## src/rtl/br_resolve_ctrl.sv

```systemverilog
// Branch resolve controller: queues IF-stage predictions, checks them against the
// EX outcome, and on a mispredict squashes IF/ID and redirects fetch.
module br_resolve_ctrl #(
  parameter int XLEN      = 32,
  parameter int DEPTH     = 4,
  parameter int FLUSH_CYC = 2,
  parameter int CNT_W     = 16
) (
  input  logic             clk,
  input  logic             rst_n,
  input  logic             stall,
  input  logic             if_br_valid,
  input  logic             if_pred_taken,
  input  logic [XLEN-1:0]  if_pc,
  input  logic [XLEN-1:0]  if_target,
  input  logic             ex_br_valid,
  input  logic             ex_taken,
  output logic             pred_wrong,
  output logic             flush,
  output logic             redirect_valid,
  output logic [XLEN-1:0]  redirect_pc,
  output logic             q_full,
  output logic [CNT_W-1:0] cnt_branches,
  output logic [CNT_W-1:0] cnt_mispred,
  output logic             err_underflow,
  output logic             dbg_state_o
);

  localparam int PW = $clog2(DEPTH);
  localparam int CW = PW + 1;
  localparam int FW = (FLUSH_CYC > 1) ? $clog2(FLUSH_CYC) : 1;
  localparam int EW = 2 * XLEN + 1;
  localparam logic [CNT_W-1:0] CNT_MAX = '1;

  typedef enum logic {
    IDLE  = 1'b0,
    FLUSH = 1'b1
  } state_e;

  // Handshake: an IF branch is accepted (push) only in a non-stalled IDLE cycle with
  // room in the queue (or a same-cycle pop); an EX resolve (pop) needs a non-stalled
  // IDLE cycle and a non-empty queue. Both are single-cycle qualifiers, no backpressure
  // beyond q_full.
  logic [EW-1:0]    mem_q [DEPTH];

  state_e           state_q, state_d;
  logic [FW-1:0]    fcnt_q, fcnt_d;
  logic [PW-1:0]    rd_ptr_q, rd_ptr_d;
  logic [PW-1:0]    wr_ptr_q, wr_ptr_d;
  logic [CW-1:0]    count_q, count_d;
  logic             flush_q, flush_d;
  logic             rv_q, rv_d;
  logic [XLEN-1:0]  rpc_q, rpc_d;
  logic [CNT_W-1:0] cntb_q, cntb_d;
  logic [CNT_W-1:0] cntm_q, cntm_d;
  logic             err_q, err_d;

  logic             active;
  logic             full;
  logic             pop;
  logic             push;
  logic             mis;
  logic             underflow;
  logic [EW-1:0]    head;
  logic             head_taken;
  logic [XLEN-1:0]  head_pc;
  logic [XLEN-1:0]  head_tgt;

  assign active     = !stall && (state_q == IDLE);
  assign full       = (count_q == CW'(DEPTH));
  assign head       = mem_q[rd_ptr_q];
  assign head_taken = head[EW-1];
  assign head_pc    = head[EW-2:XLEN];
  assign head_tgt   = head[XLEN-1:0];
  assign pop        = ex_br_valid && active && (count_q != '0);
  assign mis        = pop && (ex_taken != head_taken);
  assign push       = if_br_valid && active && !mis && (!full || pop);
  assign underflow  = ex_br_valid && active && (count_q == '0);

  always_comb begin
    state_d  = state_q;
    fcnt_d   = fcnt_q;
    rd_ptr_d = rd_ptr_q;
    wr_ptr_d = wr_ptr_q;
    count_d  = count_q;
    flush_d  = flush_q;
    rv_d     = rv_q;
    rpc_d    = rpc_q;
    cntb_d   = cntb_q;
    cntm_d   = cntm_q;
    err_d    = err_q;
    if (!stall) begin
      case (state_q)
        IDLE: begin
          if (mis) begin
            // Every younger entry is on the wrong path, so the whole queue goes.
            state_d  = FLUSH;
            fcnt_d   = FW'(FLUSH_CYC - 1);
            flush_d  = 1'b1;
            rv_d     = 1'b1;
            rpc_d    = ex_taken ? head_tgt : head_pc + XLEN'(4);
            rd_ptr_d = '0;
            wr_ptr_d = '0;
            count_d  = '0;
          end else begin
            rd_ptr_d = rd_ptr_q + PW'(pop);
            wr_ptr_d = wr_ptr_q + PW'(push);
            count_d  = count_q + CW'(push) - CW'(pop);
          end
        end
        FLUSH: begin
          rv_d = 1'b0;
          if (fcnt_q == '0) begin
            state_d = IDLE;
            flush_d = 1'b0;
          end else begin
            fcnt_d = fcnt_q - FW'(1);
          end
        end
        default: state_d = IDLE;
      endcase
      if (pop && (cntb_q != CNT_MAX)) cntb_d = cntb_q + CNT_W'(1);
      if (mis && (cntm_q != CNT_MAX)) cntm_d = cntm_q + CNT_W'(1);
      if (underflow) err_d = 1'b1;
    end
  end

  always_ff @(posedge clk) begin
    if (!rst_n) begin
      state_q  <= IDLE;
      fcnt_q   <= '0;
      rd_ptr_q <= '0;
      wr_ptr_q <= '0;
      count_q  <= '0;
      flush_q  <= 1'b0;
      rv_q     <= 1'b0;
      rpc_q    <= '0;
      cntb_q   <= '0;
      cntm_q   <= '0;
      err_q    <= 1'b0;
    end else begin
      state_q  <= state_d;
      fcnt_q   <= fcnt_d;
      rd_ptr_q <= rd_ptr_d;
      wr_ptr_q <= wr_ptr_d;
      count_q  <= count_d;
      flush_q  <= flush_d;
      rv_q     <= rv_d;
      rpc_q    <= rpc_d;
      cntb_q   <= cntb_d;
      cntm_q   <= cntm_d;
      err_q    <= err_d;
    end
  end

  // Entry storage needs no reset: count_q alone decides which slots are live.
  always_ff @(posedge clk) begin
    if (push) mem_q[wr_ptr_q] <= {if_pred_taken, if_pc, if_target};
  end

  assign pred_wrong     = mis;
  assign flush          = flush_q;
  assign redirect_valid = rv_q;
  assign redirect_pc    = rpc_q;
  assign q_full         = full;
  assign cnt_branches   = cntb_q;
  assign cnt_mispred    = cntm_q;
  assign err_underflow  = err_q;
  assign dbg_state_o    = state_q;

endmodule

```

## config.mk

```make
export PLATFORM = asap7
export DESIGN_NAME = br_resolve_ctrl
export DESIGN_NICKNAME = d
export VERILOG_FILES = /design/src/rtl/br_resolve_ctrl.sv
export SDC_FILE = /design/constraint.sdc
export NUM_CORES = 1
export LEC_CHECK = 0
export ABC_AREA = 1
export BUFFER_PORTS_ARGS = -buffer_cell BUFx2_ASAP7_75t_R
export CAP_MARGIN = 0
export CORE_MARGIN = 0.75
export CORE_UTILIZATION = 45
export CORNER = WC
export DETAILED_ROUTE_END_ITERATION = 6
export SYNTH_ARGS = -nofsm -noshare
export SYNTH_HDL_FRONTEND = slang
export SYNTH_SLANG_ARGS = --single-unit
```

## constraint.sdc

```tcl
# times in ps, capacitances in fF
create_clock -name clk -period 670 [get_ports clk]
set_input_delay 67 -clock clk [delete_from_list [all_inputs] [get_ports clk]]
set_output_delay 67 -clock clk [all_outputs]
set_load 0.5 [all_outputs]
```

## asap7_excerpts/config.mk

```make
# From asap7/config.mk (excerpt)
# A value set with ?= is a default, which the design's own settings replace.
export DONT_USE_CELLS          = *x1p*_ASAP7* *xp*_ASAP7*
export DONT_USE_CELLS          += SDF* ICG*
export PLACE_DENSITY ?= 0.60
export MIN_ROUTING_LAYER       ?= M2
export MIN_CLK_ROUTING_LAYER   ?= M4
export MAX_ROUTING_LAYER       ?= M7
```

## asap7_excerpts/tech.lef

```lef
# From asap7/lef/asap7_tech_1x_201209.lef (excerpt)
LAYER M1
  TYPE ROUTING ;
  DIRECTION VERTICAL ;
  PITCH 0.036 ;
  WIDTH 0.018 ;
END M1
LAYER M2
  TYPE ROUTING ;
  DIRECTION HORIZONTAL ;
  WIDTH 0.018 ;
  PITCH 0.045 0.036 ;
END M2
LAYER M3
  TYPE ROUTING ;
  DIRECTION VERTICAL ;
  PITCH 0.036 ;
  WIDTH 0.018 ;
END M3
LAYER M4
  TYPE ROUTING ;
  DIRECTION HORIZONTAL ;
  PITCH 0.048 ;
  WIDTH 0.024 ;
END M4
LAYER M5
  TYPE ROUTING ;
  DIRECTION VERTICAL ;
  PITCH 0.048 ;
  WIDTH 0.024 ;
END M5
LAYER M6
  TYPE ROUTING ;
  DIRECTION HORIZONTAL ;
  PITCH 0.064 ;
  WIDTH 0.032 ;
END M6
LAYER M7
  TYPE ROUTING ;
  DIRECTION VERTICAL ;
  PITCH 0.064 ;
  WIDTH 0.032 ;
  TYPE ROUTING ;
  DIRECTION VERTICAL ;
END M7
# From asap7/lef/asap7sc7p5t_28_R_1x_220121a.lef (excerpt)
SITE asap7sc7p5t
  CLASS CORE ;
  SIZE 0.054 BY 0.270 ;
END asap7sc7p5t
```

## asap7_excerpts/setRC.tcl

```tcl
# From asap7/setRC.tcl (excerpt)
# kohm/um and fF/um, for estimates until the routed wires are extracted.
set_layer_rc -layer M2 -resistance 4.62311E-02 -capacitance 1.84542E-01
set_layer_rc -layer M3 -resistance 3.63251E-02 -capacitance 1.53955E-01
set_layer_rc -layer M4 -resistance 2.03083E-02 -capacitance 1.89434E-01
set_layer_rc -layer M5 -resistance 1.93005E-02 -capacitance 1.71593E-01
set_layer_rc -layer M6 -resistance 1.18619E-02 -capacitance 1.76146E-01
set_layer_rc -layer M7 -resistance 1.25311E-02 -capacitance 1.47030E-01
set_wire_rc -signal -resistance 3.23151E-02 -capacitance 1.73323E-01
set_wire_rc -clock -resistance 5.13971E-02 -capacitance 1.44549E-01
```

## asap7_excerpts/cells.lib

```liberty
/* Parts of the Liberty data used for synthesis and timing (excerpt, values as in the source).
   Cells: for some kinds of gate, the type with the most instances after synthesis of the first run.
   It also covers part of the worst setup path after synthesis of the first run. Some of that path's
   arcs have their delay table, with only the index points near the path's slews and loads. Of an
   arc's conditions, only those that set its delay on the path are kept. The other tables are
   samples, cut to their first index points. All files have the units and conditions of the first.
   Everything else is left out. */
/* asap7/lib/NLDM/asap7sc7p5t_AO_RVT_SS_nldm_211120.lib.gz */
library (asap7sc7p5t_AO_RVT_SS_nldm_211120) {
  delay_model : table_lookup;
  capacitive_load_unit (1,ff);
  leakage_power_unit : "1pW";
  time_unit : "1ps";
  voltage_unit : "1V";
  nom_temperature : 100;
  nom_voltage : 0.63;
  operating_conditions (PVT_0P63V_100C) {
    process : 1;
    temperature : 100;
    voltage : 0.63;
  }
  cell (AO21x1_ASAP7_75t_R) {
    area : 0.08748;
    leakage_power () {
      value : 1595.57;
    }
    pin (Y) {
      direction : output;
      function : "(A1 * A2) + (B)";
    }
    pin (A1) {
      direction : input;
      capacitance : 0.514506;
      rise_capacitance : 0.514506;
      fall_capacitance : 0.50706;
    }
    pin (A2) {
      direction : input;
      capacitance : 0.528252;
      rise_capacitance : 0.528014;
      fall_capacitance : 0.528252;
    }
    pin (B) {
      direction : input;
      capacitance : 0.529141;
      rise_capacitance : 0.525341;
      fall_capacitance : 0.529141;
    }
  }
}
/* asap7/lib/NLDM/asap7sc7p5t_INVBUF_RVT_SS_nldm_220122.lib.gz */
library (asap7sc7p5t_INVBUF_RVT_SS_nldm_211120) {
  lu_table_template (delay_template_7x7_x1) {
    variable_1 : input_net_transition;
    variable_2 : total_output_net_capacitance;
  }
  cell (INVx3_ASAP7_75t_R) {
    area : 0.0729;
    pin (Y) {
      direction : output;
      function : "!A";
      timing () {
        related_pin : "A";
        timing_sense : negative_unate;
        timing_type : combinational;
        cell_fall (delay_template_7x7_x1) {
          index_1 ("20, 40, 80");
          index_2 ("1.44, 2.88, 5.76, 11.52");
          values ( \
            "11.2209, 14.3869, 19.3142, 28.6378", \
            "14.9617, 19.5175, 26.2252, 36.3408", \
            "19.9924, 26.2912, 36.0137, 49.9321" \
          );
        }
      }
    }
    pin (A) {
      direction : input;
      capacitance : 1.64217;
      rise_capacitance : 1.64217;
      fall_capacitance : 1.6398;
    }
  }
}
/* asap7/lib/NLDM/asap7sc7p5t_SEQ_RVT_SS_nldm_220123.lib */
library (asap7sc7p5t_SEQ_RVT_SS_nldm_220123) {
  lu_table_template (delay_template_7x7) {
    variable_1 : input_net_transition;
    variable_2 : total_output_net_capacitance;
  }
  power_lut_template (passive_power_template_7x1) {
    variable_1 : input_transition_time;
  }
  cell (DFFHQNx1_ASAP7_75t_R) {
    area : 0.2916;
    leakage_power () {
      value : 3148.24;
    }
    pin (QN) {
      direction : output;
      function : "IQN";
      timing () {
        related_pin : "CLK";
        timing_sense : non_unate;
        timing_type : rising_edge;
        cell_rise (delay_template_7x7) {
          index_1 ("5, 10, 20");
          index_2 ("1.44, 2.88");
          values ( \
            "76.5347, 89.0468", \
            "78.3365, 90.8545", \
            "82.0118, 94.5251" \
          );
        }
      }
    }
    pin (CLK) {
      direction : input;
      capacitance : 0.446638;
      rise_capacitance : 0.446567;
      fall_capacitance : 0.446638;
      internal_power () {
        when : "(!D * !QN)";
        fall_power (passive_power_template_7x1) {
          index_1 ("5, 10");
          values ( \
            "0.451302, 0.449199" \
          );
        }
      }
    }
    pin (D) {
      direction : input;
      capacitance : 0.524726;
      rise_capacitance : 0.524726;
      fall_capacitance : 0.518657;
    }
    ff (IQN,IQNN) {
      clocked_on : "CLK";
      next_state : "!D";
    }
  }
}
/* asap7/lib/NLDM/asap7sc7p5t_SIMPLE_RVT_SS_nldm_211120.lib.gz */
library (asap7sc7p5t_SIMPLE_RVT_SS_nldm_211120) {
  lu_table_template (delay_template_7x7_x1) {
    variable_1 : input_net_transition;
    variable_2 : total_output_net_capacitance;
  }
  cell (FAx1_ASAP7_75t_R) {
    area : 0.20412;
    pin (CON) {
      direction : output;
      function : "(!A * !B) + (!A * !CI) + (!B * !CI)";
      timing () {
        related_pin : "CI";
        timing_sense : negative_unate;
        timing_type : combinational;
        when : "(A * !B)";
        cell_fall (delay_template_7x7_x1) {
          index_1 ("20, 40, 80");
          index_2 ("0.72, 1.44");
          values ( \
            "24.8813, 31.3667", \
            "31.6799, 38.2585", \
            "41.8858, 50.4605" \
          );
        }
      }
    }
    pin (SN) {
      direction : output;
      function : "(A * B * !CI) + (A * !B * CI) + (!A * B * CI) + (!A * !B * !CI)";
    }
    pin (A) {
      direction : input;
      capacitance : 1.68142;
      rise_capacitance : 1.68142;
      fall_capacitance : 1.67812;
    }
    pin (B) {
      direction : input;
      capacitance : 1.83977;
      rise_capacitance : 1.83875;
      fall_capacitance : 1.83977;
    }
    pin (CI) {
      direction : input;
      capacitance : 1.3961;
      rise_capacitance : 1.3915;
      fall_capacitance : 1.3961;
    }
  }
  cell (NOR2x1_ASAP7_75t_R) {
    area : 0.08748;
    leakage_power () {
      value : 1352.53;
    }
    pin (Y) {
      direction : output;
      function : "(!A * !B)";
    }
    pin (A) {
      direction : input;
      capacitance : 0.940205;
      rise_capacitance : 0.913092;
      fall_capacitance : 0.940205;
    }
    pin (B) {
      direction : input;
      capacitance : 0.955654;
      rise_capacitance : 0.955654;
      fall_capacitance : 0.953931;
    }
  }
  cell (NOR3x1_ASAP7_75t_R) {
    area : 0.16038;
    pin (Y) {
      direction : output;
      function : "(!A * !B * !C)";
      timing () {
        related_pin : "A";
        timing_sense : negative_unate;
        timing_type : combinational;
        cell_fall (delay_template_7x7_x1) {
          index_1 ("40, 80, 160, 320");
          index_2 ("0.72, 1.44, 2.88");
          values ( \
            "22.7347, 27.818, 35.7612", \
            "30.8002, 37.7588, 48.6215", \
            "42.8086, 52.0027, 67.1343", \
            "61.0119, 73.5899, 94.0364" \
          );
        }
      }
    }
    pin (A) {
      direction : input;
      capacitance : 1.23665;
      rise_capacitance : 1.23665;
      fall_capacitance : 1.23195;
    }
    pin (B) {
      direction : input;
      capacitance : 1.19875;
      rise_capacitance : 1.16281;
      fall_capacitance : 1.19875;
    }
    pin (C) {
      direction : input;
      capacitance : 1.15363;
      rise_capacitance : 1.11065;
      fall_capacitance : 1.15363;
    }
  }
  cell (XNOR2x2_ASAP7_75t_R) {
    area : 0.16038;
    pin (Y) {
      direction : output;
      function : "(A * B) + (!A * !B)";
      timing () {
        related_pin : "A";
        timing_sense : negative_unate;
        timing_type : combinational;
        when : "!B";
        cell_rise (delay_template_7x7_x1) {
          index_1 ("20, 40, 80");
          index_2 ("1.44, 2.88");
          values ( \
            "47.3637, 52.6125", \
            "51.9142, 57.16", \
            "58.4976, 63.6819" \
          );
        }
      }
    }
    pin (A) {
      direction : input;
      capacitance : 0.902191;
      rise_capacitance : 0.901377;
      fall_capacitance : 0.902191;
    }
    pin (B) {
      direction : input;
      capacitance : 0.858791;
      rise_capacitance : 0.858791;
      fall_capacitance : 0.773648;
    }
  }
}
```

# Use of the excerpt's cells after synthesis of the first run
# synth_cells_by_type
lib_cell	count	total_area_um2
NOR2x1	417	36.479
AO21x1	410	35.867
DFFHQNx1	337	98.269
NOR3x1	8	1.283
XNOR2x2	3	0.481
INVx3	2	0.146
FAx1	1	0.204
other types (27)	682	62.548
all cells	1860	235.277

# Slew, load and delay along the worst setup path after synthesis of the first run
# No wires, ideal clock.
# synth_path_start
kind	register to register
launch_clk_at_ps	0.0
# synth_path_arcs
lib_cell	pins	edges	in_slew_ps	output_load_fF	cell_delay_ps
DFFHQNx1	CLK->QN	rise->rise	0.0	2.56	84.4
INVx3	A->Y	rise->fall	54.4	3.38	23.3
NOR2x2	B->Y	fall->rise	24.3	3.51	24.8
INVx1	A->Y	rise->fall	34.3	1.45	21.8
OR3x1	C->Y	fall->fall	22.9	0.59	45.8
BUFx3	A->Y	fall->fall	17.5	5.11	37.0
AOI21x1	B->Y	fall->rise	24.4	7.91	66.9
NOR3x1	A->Y	rise->fall	120.7	1.81	48.4
INVx1	A->Y	fall->rise	47.7	1.40	28.2
AO21x1	A1->Y	rise->rise	33.2	1.39	36.0
FAx1	CI->CON	rise->fall	26.8	0.90	28.8
XNOR2x2	A->Y	fall->rise	45.3	0.53	49.5
AO21x1	A2->Y	rise->rise	14.7	0.49	25.8
AND2x2	B->Y	rise->rise	14.5	0.52	27.5
# synth_capture
arrival_time_ps	548.1
t_required_ps	641.7
slack_ps	93.6

==> summary.txt, run 1 <==
Run status
  – Status: finished, final reports clean

Cells and area
  – Final nets: 2159
  – Register area: 98.3 µm²
  – Area of the multi-input gates: 121 µm²
  – Layout cell share with drive strength beyond 1: 0.249
  – Area growth, synth to finish: 12.1%
  – Fill cells: 2752
  – Antenna diode count: 0
  – Non-Filler Instances: 2269

Placement
  – PortBufs: 140
  – Post-DP HPWL: 3.27 mm
  – Placer Congestion: 0.567
  – Placement Setup Slack: 23.2 ps
  – Inst Count DP: 2087

Yosys
  – Compound-Gate Fraction of Synth Area: 0.274
  – Yosys top cell area share: 0.418
  – Main synth FF type: DFFHQNx1
  – Adder-cell share of the synthesized area: 0.000868
  – Synth Cell Area: 235 µm²
  – Simple-Gate Fraction of Synth Area: 0.232
  – Post-Synthesis Cells: 1860
  – Yosys top cell by area: DFFHQNx1
  – Synth top area cells: DFFHQNx1, NOR2x1, AO21x1, OAI21x1, AO21x2
  – Yosys reg bits: 337
  – Syn avg cell area: 0.126 µm²
  – Register area share after synthesis: 0.418
  – Syn_nets: 1932
  – Xor and xnor fraction of the mapped netlist area: 0.00818
  – Post-synth top cells: NOR2x1, AO21x1, DFFHQNx1, INVx1, BUFx2
  – Post-synth ARST share: 0
  – Main combinational cell family by area after synthesis: compound AO/OA/AOI/OAI gates
  – Yosys warning count: 1
  – Yosys cell types: 34
  – Most frequent cell after synthesis: NOR2x1

Timing
  – Setup TNS: 0 ps
  – Final cycle utilization of the critical path: 0.957
  – Final hold violation count: 0
  – Worst Setup Slack, final: 28.8 ps
  – Final Skew: 14.8 ps
  – Peak Freq: 1560 MHz
  – Least-Margin Pin Slew: 250 ps
  – Slew headroom: 0.218
  – Slew Limit Fails: 0
  – Crit path time final: 641 ps
  – Final setup violation count: 0
  – RSZ-0062 raised after global routing: false

Floorplanning
  – Top Ports: 141
  – Core area: 518 µm²
  – Initial Utilization: 0.454
  – Die area: 594 µm²
  – Row cnt: 84
  – Die outline height: 24.4 µm
  – Die Wd: 24.4 µm

GRT
  – M4 Track Usage GR: 0.0170
  – GR Layer Usage M2: 0.230
  – Grt total ovfl: 0
  – First-pass GRT wire length: 7.58 mm
  – Vias in the first global route: 14929
  – Global route hottest layer: M2
  – Pin count of the biggest net entering global routing: 69
  – M3 usage: 0.211
  – Gr usage total: 0.0980

CTS
  – Clock root buffer master: BUFx8
  – CTS Buffer Depth: 3
  – CTS Buf Count: 20
  – Reg clk slew, reported paths: 24 ps
  – Clock Latency Late Sink: 132 ps
  – CTS H-tree lvls: 1
  – CTS sink count: 337
  – CTS tree: built

Route
  – Drt pass-1 iters: 4
  – Via-per-instance ratio: 7.01
  – Average wire per cell in the routed design: 2.15 µm
  – Number of routed nets with antenna violations: 0
  – Initial drt markers: 244
  – # DRC: 0
  – Via count: 15908
  – Routed WL: 4.88 mm

Power and ir drop
  – Max IR drop VDD: 2.04 mV
  – PwrDens: 5650 nW/µm²
  – Leak: 3270 nW
  – Total chip power: 1.49 mW

Critical path
  – Reg2reg path depth: 11
  – Setup crit end kind: flip-flop
  – Critical path peak fanout: 33
  – WP buf/inv: 2
  – Worst EP required: 774 ps
  – Crit path max-delay family: simple AND/OR/NAND/NOR gates
  – R2R Path End: redirect_pc[15]
  – Max incr delay on CP: 107 ps
  – Crit path cell chain: BUFx6f, BUFx6f, OAI21x1, OAI22x1, NOR2x1, NAND2x1, NOR2x1, NAND2x1, NOR2x1, OR3x1, AOI21x1
  – Worst EP arrival: 745 ps
  – WP depth: 11
  – Critical path class: flip-flop to flip-flop
  – R2R Setup Slk: 29 ps
  – Slowest CP cell: DFFHQNx3
  – Startpoint types: flip-flop
  – CP dominant cell by count: NOR2x1

Min path
  – Hold depth: 3
  – Min-delay src: if_pc[5]
  – Hold Crit Endpoint: mem_q[2][37]
  – Hold Crit Class: input pin to flip-flop

Job
  – Max-cap violations: 0
-- power breakdown --
| part | leakage [nW] | switching [mW] | internal [mW] |
|---|---|---|---|
| registers | 1030 | 0.0864 | 0.678 |
| clock network | 158 | 0.163 | 0.174 |
| logic | 2080 | 0.166 | 0.219 |
-- cell families after synthesis --
group	after synthesis
flip-flops	337
XOR/XNOR	12
buffers and inverters	251
adder cells (fa/ha/maj)	1
AND/OR/NAND/NOR	603
AO/OA/AOI/OAI	656
-- area by class of cell --
cell class | instances | area share
timing repair buffer | 329 | 0.0977
clock buffer | 30 | 0.0269
multi-input combinational | 1272 | 0.459
clock inverter | 6 | 0.00282
sequential | 337 | 0.373
inverter | 127 | 0.0218
tap | 168 | 0.0186
-- cells in the final DEF (no fill, tap or decap), types with 6 or more instances in the layout --
| cell | synthesis | final |
|---|---|---|
| NAND3x1 | 13 | 13 |
| NOR3x1 | 8 | 8 |
| INVx1 | 124 | 121 |
| AO21x1 | 410 | 410 |
| AND3x1 | 40 | 40 |
| INVx3 | 2 | 6 |
| OAI22x1 | 21 | 21 |
| NOR2x1 | 417 | 417 |
| AO21x2 | 70 | 70 |
| XOR2x2 | 9 | 9 |
| BUFx5 | 0 | 6 |
| BUFx2 | 83 | 300 |
| NAND2x1 | 63 | 63 |
| AND2x2 | 43 | 43 |
| BUFx16f | 0 | 17 |
| BUFx6f | 9 | 15 |
| OAI21x1 | 82 | 82 |
| AOI21x1 | 44 | 44 |
| DFFHQNx1 | 337 | 335 |
| OA21x2 | 17 | 17 |
| OR3x1 | 9 | 9 |
| BUFx3 | 30 | 11 |
-- state kept, by name, indices dropped and copies added, names as in the netlist, named ones only --
register	flops
mem_q	260
fcnt_q	1
flush	1
redirect_pc	32
cnt_mispred	16
count_q	3
wr_ptr_q	2
rd_ptr_q	2
dbg_state_o	1
err_underflow	1
cnt_branches	16
-- stage by stage --
stage	utilization	area [µm²]	hold WS [ps]
final	0.509	264	3.07
after detailed placement	0.473	245	79.0
after floorplan	-	235	76.0
after global placement	0.473	245	78.3
after CTS	0.505	262	0.00824
after global routing	0.509	264	0.0465
-- timing repair --
item / CTS / global route
hold buffers: 119 / 26
endpoints found under the hold margin: 271 / 54
setup endpoints to repair: 1 / 3
pin swaps: 0 / 1
gates resized for setup: 5 / 4
setup buffers: 0 / 1
-- worst register-to-register path: cells and delay by family, from the launching register on --
family,cells,stage delay (ps)
simple gates,6,275
buf+inv,2,139
flops,1,107
compound gates,3,92
-- metal layers --
metal	vias to the layer above	wire, µm
M7	-	0
M6	0	0
M5	0	89
M4	97	305
M3	605	2450
M2	8638	2040
M1	6568	-
-- worst max-delay path by stage --
stage                           start         endpoint  slack [ps]
after global placement      flip-flop  redirect_pc[15]          37
after detailed placement    flip-flop  redirect_pc[15]          23
after CTS                   flip-flop       pred_wrong          10
final                       flip-flop  redirect_pc[15]          29
after global routing        flip-flop  redirect_pc[26]           4
after floorplan           dbg_state_o       count_q[2]          94
(Power assumes the default switching activity.)
==> run 2, diff against run 1 <==
- PLACE_DENSITY: unset -> 0.65
==> run 2 against run 1 <==
Combinational power barely moved. Core utilization rose by 0.26 points. Sequential power about the same. Wire length decreased by 1.5%. Via count is 0.18% higher. Clock power up 5%. Largest power group unchanged. Worst hold slack better by 0.32 ps.
==> summary.txt, run 2 (synthesized netlist as in run 1, its figures left out) <==
Route
  – Via-per-instance ratio: 7.02 (was 7.01)
  – Initial drt markers: 288 (was 244)
  – Average wire per cell in the routed design: 2.12 µm (was 2.15 µm)
  – Number of routed nets with antenna violations: 0 (unchanged)
  – Drt pass-1 iters: 4 (unchanged)
  – Routed WL: 4.81 mm (was 4.88 mm)
  – # DRC: 0 (unchanged)
  – Via count: 15937 (was 15908)

Floorplanning
  – Top Ports: 141 (unchanged)
  – Row cnt: 84 (unchanged)
  – Die Wd: 24.4 µm (unchanged)
  – Die area: 594 µm² (unchanged)
  – Die outline height: 24.4 µm (unchanged)
  – Core area: 518 µm² (unchanged)
  – Initial Utilization: 0.454 (unchanged)

Cells and area
  – Commonest cells after routing, fill and taps aside: NOR2x1, AO21x1, DFFHQNx1 (unchanged)
  – Reg with most FFs: mem_q (unchanged)
  – Register area: 98.3 µm² (unchanged)
  – Post-layout instance area: 265 µm² (was 264 µm²)
  – Area of the multi-input gates: 121 µm² (about the same)
  – Final nets: 2160 (was 2159)
  – Layout cell share with drive strength beyond 1: 0.249 (about the same)
  – Commonest non-fill, non-tap cell in the layout: NOR2x1 (unchanged)
  – Antenna diode count: 0 (unchanged)
  – Fill cells: 2718 (was 2752)
  – Max FFs per register: 260 (unchanged)
  – Area growth, synth to finish: 12.7% (was 12.1%)

Critical path
  – WP depth: 12 (was 11)
  – Worst EP arrival: 766 ps (was 745 ps)
  – Crit path cell chain: BUFx16f, OA21x2, OA21x2, OAI21x1, AOI21x1, BUFx2, NOR2x2, NAND2x2, NOR2x1, BUFx8, NOR2x1, AO21x2 (was BUFx6f, BUFx6f, OAI21x1, OAI22x1, NOR2x1, NAND2x1, NOR2x1, NAND2x1, NOR2x1, OR3x1, AOI21x1)
  – Startpoint types: flip-flop (unchanged)
  – Reg2reg path depth: 12 (was 11)
  – Worst EP required: 787 ps (was 774 ps)
  – Max incr delay on CP: 133 ps (was 107 ps)
  – Critical path peak fanout: 60 (was 33)
  – Crit path max-delay family: buffers and inverters (was simple AND/OR/NAND/NOR gates)
  – Setup crit end kind: flip-flop (unchanged)
  – Slowest CP cell: DFFHQNx3 (unchanged)
  – Critical path class: flip-flop to flip-flop (unchanged)
  – WP buf/inv: 3 (was 2)

Placement
  – PortBufs: 140 (unchanged)
  – Placer Congestion: 0.561 (was 0.567)
  – Placement Setup Slack: 30.1 ps (was 23.2 ps)
  – Cell Area, Placed: 245 µm² (about the same)
  – Post-DP HPWL: 3.24 mm (was 3.27 mm)

Timing
  – Final hold violation count: 0 (unchanged)
  – Least-Margin Pin Slew: 237 ps (was 250 ps)
  – Setup TNS: 0 ps (unchanged)
  – Slew headroom: 0.258 (was 0.218)
  – Final setup violation count: 0 (unchanged)
  – Slew Limit Fails: 0 (unchanged)
  – Crit path time final: 649 ps (was 641 ps)
  – Worst Setup Slack, final: 21.0 ps (was 28.8 ps)
  – RSZ-0062 raised after global routing: false (unchanged)
  – WHS: 3.39 ps (was 3.07 ps)
  – Final cycle utilization of the critical path: 0.969 (was 0.957)
  – Peak Freq: 1540 MHz (was 1560 MHz)
  – Final Skew: 13.8 ps (was 14.8 ps)

Power and ir drop
  – PwrDens: 5690 nW/µm² (was 5650 nW/µm²)
  – Total chip power: 1.51 mW (was 1.49 mW)
  – Max IR drop VDD: 1.95 mV (was 2.04 mV)
  – Leak: 3300 nW (was 3270 nW)

CTS
  – Clock root buffer master: BUFx8 (unchanged)
  – Clock Latency Late Sink: 132 ps (about the same)
  – CTS sink count: 337 (unchanged)
  – CTS Buf Count: 20 (unchanged)
  – CTS Buffer Depth: 3 (unchanged)
  – CTS H-tree lvls: 1 (unchanged)
  – Reg clk slew, reported paths: 23 ps (was 24 ps)
  – CTS tree: built (unchanged)

Job
  – Max-cap violations: 0 (unchanged)

GRT
  – Vias in the first global route: 14961 (was 14929)
  – First-pass GRT wire length: 7.53 mm (was 7.58 mm)
  – M4 Track Usage GR: 0.0162 (was 0.0170)
  – Grt total ovfl: 0 (unchanged)
  – Global route hottest layer: M2 (unchanged)
  – GR Layer Usage M2: 0.224 (was 0.230)
  – Pin count of the biggest net entering global routing: 71 (was 69)
  – M3 usage: 0.213 (was 0.211)
  – Gr usage total: 0.0971 (was 0.0980)

Min path
  – Hold Crit Class: input pin to flip-flop (unchanged)
  – Hold depth: 3 (unchanged)

Run status
  – Status: finished, final reports clean (unchanged)
[run 2: changes by cell type in the layout (fill, tap and decap cells not counted), moves of 2 or more]
cell,before,now
BUFx2,300,302
BUFx8,3,5
BUFx6f,15,17
INVx3,6,2
BUFx3,11,6
[run 2: final timing paths]
| path | slack (ps) | start | endpoint |
|---|---|---|---|
| worst min-delay path | 3 | rst_n | cnt_mispred[4] |
| worst min register to register | 79 | cnt_branches[11] | cnt_branches[11] |
| worst max-delay path | 21 | flip-flop | mem_q[3][53] |
| worst max register to register | 21 | flip-flop | mem_q[3][53] |
[run 2: layout make-up]
cell class	instances	area share
tap	168	0.0185
multi-input combinational	1272	0.457
inverter	127	0.0218
clock inverter	4	0.00423
timing repair inverter	1	0.000330
sequential	337	0.371
clock buffer	31	0.0289
timing repair buffer	329	0.0980
[run 2: metrics by stage]
stage | utilization | std cells
CTS | 0.509 | 2251
finish | 0.512 | 2269
detailed placement | 0.473 | 2085
floorplan | - | 1860
global placement | 0.473 | 2085
global route | 0.512 | 2269
[run 2: where the power goes]
group | switching [mW] | leakage, nW | internal (mW)
clock | 0.166 | 172 | 0.190
sequential | 0.0854 | 1030 | 0.678
combinational | 0.167 | 2090 | 0.219
[run 2: metal layers]
metal  wire length [µm]  up-vias
M1                    -     6569
M2                 1930     8642
M3                 2460      636
M4                  325       90
M5                   91        0
M6                    0        0
M7                    0        -
[run 2: repair_timing]
action,CTS,global route
setup endpoints to repair,1,9
hold endpoints to repair,261,32
hold buffers,127,19
resized for setup,10,2
pin swaps,1,0
setup buffers,2,0
gates cloned,2,0
[run 2: tightest hold or removal path, stage by stage]
cell	delay, ps
BUFx2	50
OAI21x1	20
AOI21x1	13
==> run 3, diff against run 2 <==
- REMOVE_ABC_BUFFERS: unset -> 1
==> run 3 against run 2 <==
Register-to-register slack better by 9 ps. Via count up 2.3%. Wire length up 2.5%. Clock skew up 2.6 ps. Non-clock buffer count up 29. Sequential share of layout area down 0.32 points. Global-route usage up 0.32 points. Die area unchanged. Final cell count up 1.4%. Count of clock-buffer cells in the layout up 2. Critical endpoint is now mem_q[1][6].
==> summary.txt, run 3 (synthesized netlist as in run 1, its figures left out) <==
Critical path
  – Worst EP required: 773 ps (was 787 ps)
  – Crit path cell chain: BUFx6f, NOR2x1, OA21x2, OAI21x1, AOI21x1, NOR2x2, NAND2x2, NOR2x1, BUFx6f, BUFx6f, NOR2x1, AO21x1 (was BUFx16f, OA21x2, OA21x2, OAI21x1, AOI21x1, BUFx2, NOR2x2, NAND2x2, NOR2x1, BUFx8, NOR2x1, AO21x2)
  – Worst EP arrival: 743 ps (was 766 ps)
  – WP buf/inv: 3 (unchanged)
  – Crit path max-delay family: simple AND/OR/NAND/NOR gates (was buffers and inverters)
  – Startpoint types: flip-flop (unchanged)
  – Critical path class: flip-flop to flip-flop (unchanged)
  – Max incr delay on CP: 135 ps (was 133 ps)
  – Critical path peak fanout: 26 (was 60)
  – Setup crit end kind: flip-flop (unchanged)
  – Slowest CP cell: DFFHQNx3 (unchanged)

Power and ir drop
  – PwrDens: 5750 nW/µm² (was 5690 nW/µm²)
  – Sequential Power Share: 0.499 (was 0.507)
  – Net Sw Frac: 0.275 (was 0.277)
  – Internal power component: 1.11 mW (was 1.09 mW)
  – Max IR drop VDD: 1.96 mV (was 1.95 mV)
  – Leak: 3360 nW (was 3300 nW)
  – Clock power share: 0.248 (was 0.236)
  – Combinational share of power: 0.253 (was 0.257)
  – Psw: 0.422 mW (was 0.418 mW)

GRT
  – Pin count of the biggest net entering global routing: 55 (was 71)
  – First-pass GRT wire length: 7.78 mm (was 7.53 mm)
  – GR Layer Usage M2: 0.247 (was 0.224)
  – M3 usage: 0.207 (was 0.213)
  – M4 Track Usage GR: 0.0163 (was 0.0162)
  – Global route hottest layer: M2 (unchanged)
  – Gr usage total: 0.100 (was 0.0971)
  – Vias in the first global route: 15272 (was 14961)
  – Grt total ovfl: 0 (unchanged)

CTS
  – CTS tree: built (unchanged)
  – Clock Latency Late Sink: 135 ps (was 132 ps)
  – CTS sink count: 337 (unchanged)
  – Clock root buffer master: BUFx8 (unchanged)
  – CTS Buffer Depth: 3 (unchanged)
  – CTS Buf Count: 21 (was 20)
  – Reg clk slew, reported paths: 24 ps (was 23 ps)
  – CTS H-tree lvls: 1 (unchanged)

Run status
  – Status: finished, final reports clean (unchanged)

Timing
  – Peak Freq: 1560 MHz (was 1540 MHz)
  – RSZ-0062 raised after global routing: false (unchanged)
  – Least-Margin Pin Slew: 224 ps (was 237 ps)
  – Setup TNS: 0 ps (unchanged)
  – Final hold violation count: 0 (unchanged)
  – Final setup violation count: 0 (unchanged)
  – Worst Setup Slack, final: 29.8 ps (was 21.0 ps)
  – Crit path time final: 640 ps (was 649 ps)
  – Slew Limit Fails: 0 (unchanged)
  – Final Skew: 16.4 ps (was 13.8 ps)
  – Final cycle utilization of the critical path: 0.955 (was 0.969)
  – Slew headroom: 0.300 (was 0.258)
  – WHS: 4.52 ps (was 3.39 ps)

Route
  – Initial drt markers: 283 (was 288)
  – Via count: 16301 (was 15937)
  – Number of routed nets with antenna violations: 0 (unchanged)
  – Average wire per cell in the routed design: 2.14 µm (was 2.12 µm)
  – Routed WL: 4.92 mm (was 4.81 mm)
  – Drt pass-1 iters: 4 (unchanged)
  – Via-per-instance ratio: 7.09 (was 7.02)
  – # DRC: 0 (unchanged)

Cells and area
  – Layout cell share with drive strength beyond 1: 0.260 (was 0.249)
  – Fill cells: 2671 (was 2718)
  – Area growth, synth to finish: 13.6% (was 12.7%)
  – Commonest non-fill, non-tap cell in the layout: NOR2x1 (unchanged)
  – Final nets: 2189 (was 2160)
  – Commonest cells after routing, fill and taps aside: NOR2x1, AO21x1, DFFHQNx1 (unchanged)
  – Antenna diode count: 0 (unchanged)
  – Post-layout instance area: 267 µm² (was 265 µm²)
  – Max FFs per register: 260 (unchanged)
  – Reg with most FFs: mem_q (unchanged)

Placement
  – Placer Congestion: 0.559 (was 0.561)
  – Placement Setup Slack: 21.0 ps (was 30.1 ps)
  – Cell Area, Placed: 247 µm² (was 245 µm²)
  – PortBufs: 140 (unchanged)
  – Post-DP HPWL: 3.44 mm (was 3.24 mm)

Floorplanning
  – Initial Utilization: 0.454 (unchanged)
  – Die area: 594 µm² (unchanged)
  – Row cnt: 84 (unchanged)
  – Core area: 518 µm² (unchanged)
  – Die Wd: 24.4 µm (unchanged)
  – Die outline height: 24.4 µm (unchanged)
  – Top Ports: 141 (unchanged)

Min path
  – Hold Crit Class: input pin to flip-flop (unchanged)

Job
  – Max-cap violations: 0 (unchanged)
## run 3: changes by cell type in the layout (fill, tap and decap cells not counted), moves of 2 or more
cell    previous run  this run
BUFx2            302       329
BUFx24             1         3
BUFx4f             3         1
BUFx5              5         7
BUFx6f            17        21
BUFx8              5         3
INVx2              3         0
INVx3              2         6
INVx4              2         0
INVx5              0         3
## run 3: path summary, 6_finish.rpt
check | start | to | slack [ps] | depth (start not counted)
setup / recovery | flip-flop | mem_q[1][6] | 30 | 12
hold / removal | if_target[29] | mem_q[2][29] | 5 | 3
setup reg to reg | flip-flop | mem_q[1][6] | 30 | 12
hold reg to reg | cnt_mispred[15] | cnt_mispred[15] | 79 | 1
## run 3: area by class of cell
cell class / count / area, µm² / area share
clock buffer: 33 / 8.57 / 0.0321
multi-input combinational: 1272 / 121 / 0.453
sequential: 337 / 98.3 / 0.368
timing repair buffer: 358 / 28.0 / 0.105
inverter: 127 / 5.80 / 0.0217
tap: 168 / 4.90 / 0.0183
clock inverter: 5 / 0.496 / 0.00185
## run 3: power groups by stage
stage          clock network [mW]  logic (mW)  registers, mW
2_1_floorplan                   0       0.347          0.774
3_3_place_gp                    0       0.372          0.783
3_5_place_dp                    0       0.376          0.782
4_1_cts                     0.385       0.389          0.767
5_1_grt                     0.400       0.411          0.773
6_report                    0.381       0.389          0.767
## run 3: worst reg2reg max path, stage delays in order (launching register included)
cell and delay, ps:
DFFHQNx3 135, BUFx6f 54, NOR2x1 32, OA21x2 39
OAI21x1 18, AOI21x1 53, NOR2x2 43, NAND2x2 32
NOR2x1 31, BUFx6f 51, BUFx6f 57, NOR2x1 35
AO21x1 28
## run 3: per-layer routing
metal  share of wire  wire length (µm)  up-vias
M4             0.079               388       95
M5             0.015                76        0
M3              0.48              2380      760
M1                 -                 -     6629
M6                 0                 0        0
M2              0.42              2080     8817
M7                 0                 0        -
## run 3: repair_timing
action	4_1_cts	5_1_grt
endpoints found under the hold margin	262	30
endpoints found under the setup margin	0	15
resized for setup	0	3
setup buffers	0	0
hold buffers	139	18
## run 3: metrics by stage
step                 util  total power [mW]  instances
finish              0.516              1.54       2300
detailed placement  0.476              1.16       2105
global placement    0.476              1.15       2105
global route        0.516              1.58       2300
floorplan               -              1.12       1736
CTS                 0.513              1.54       2282
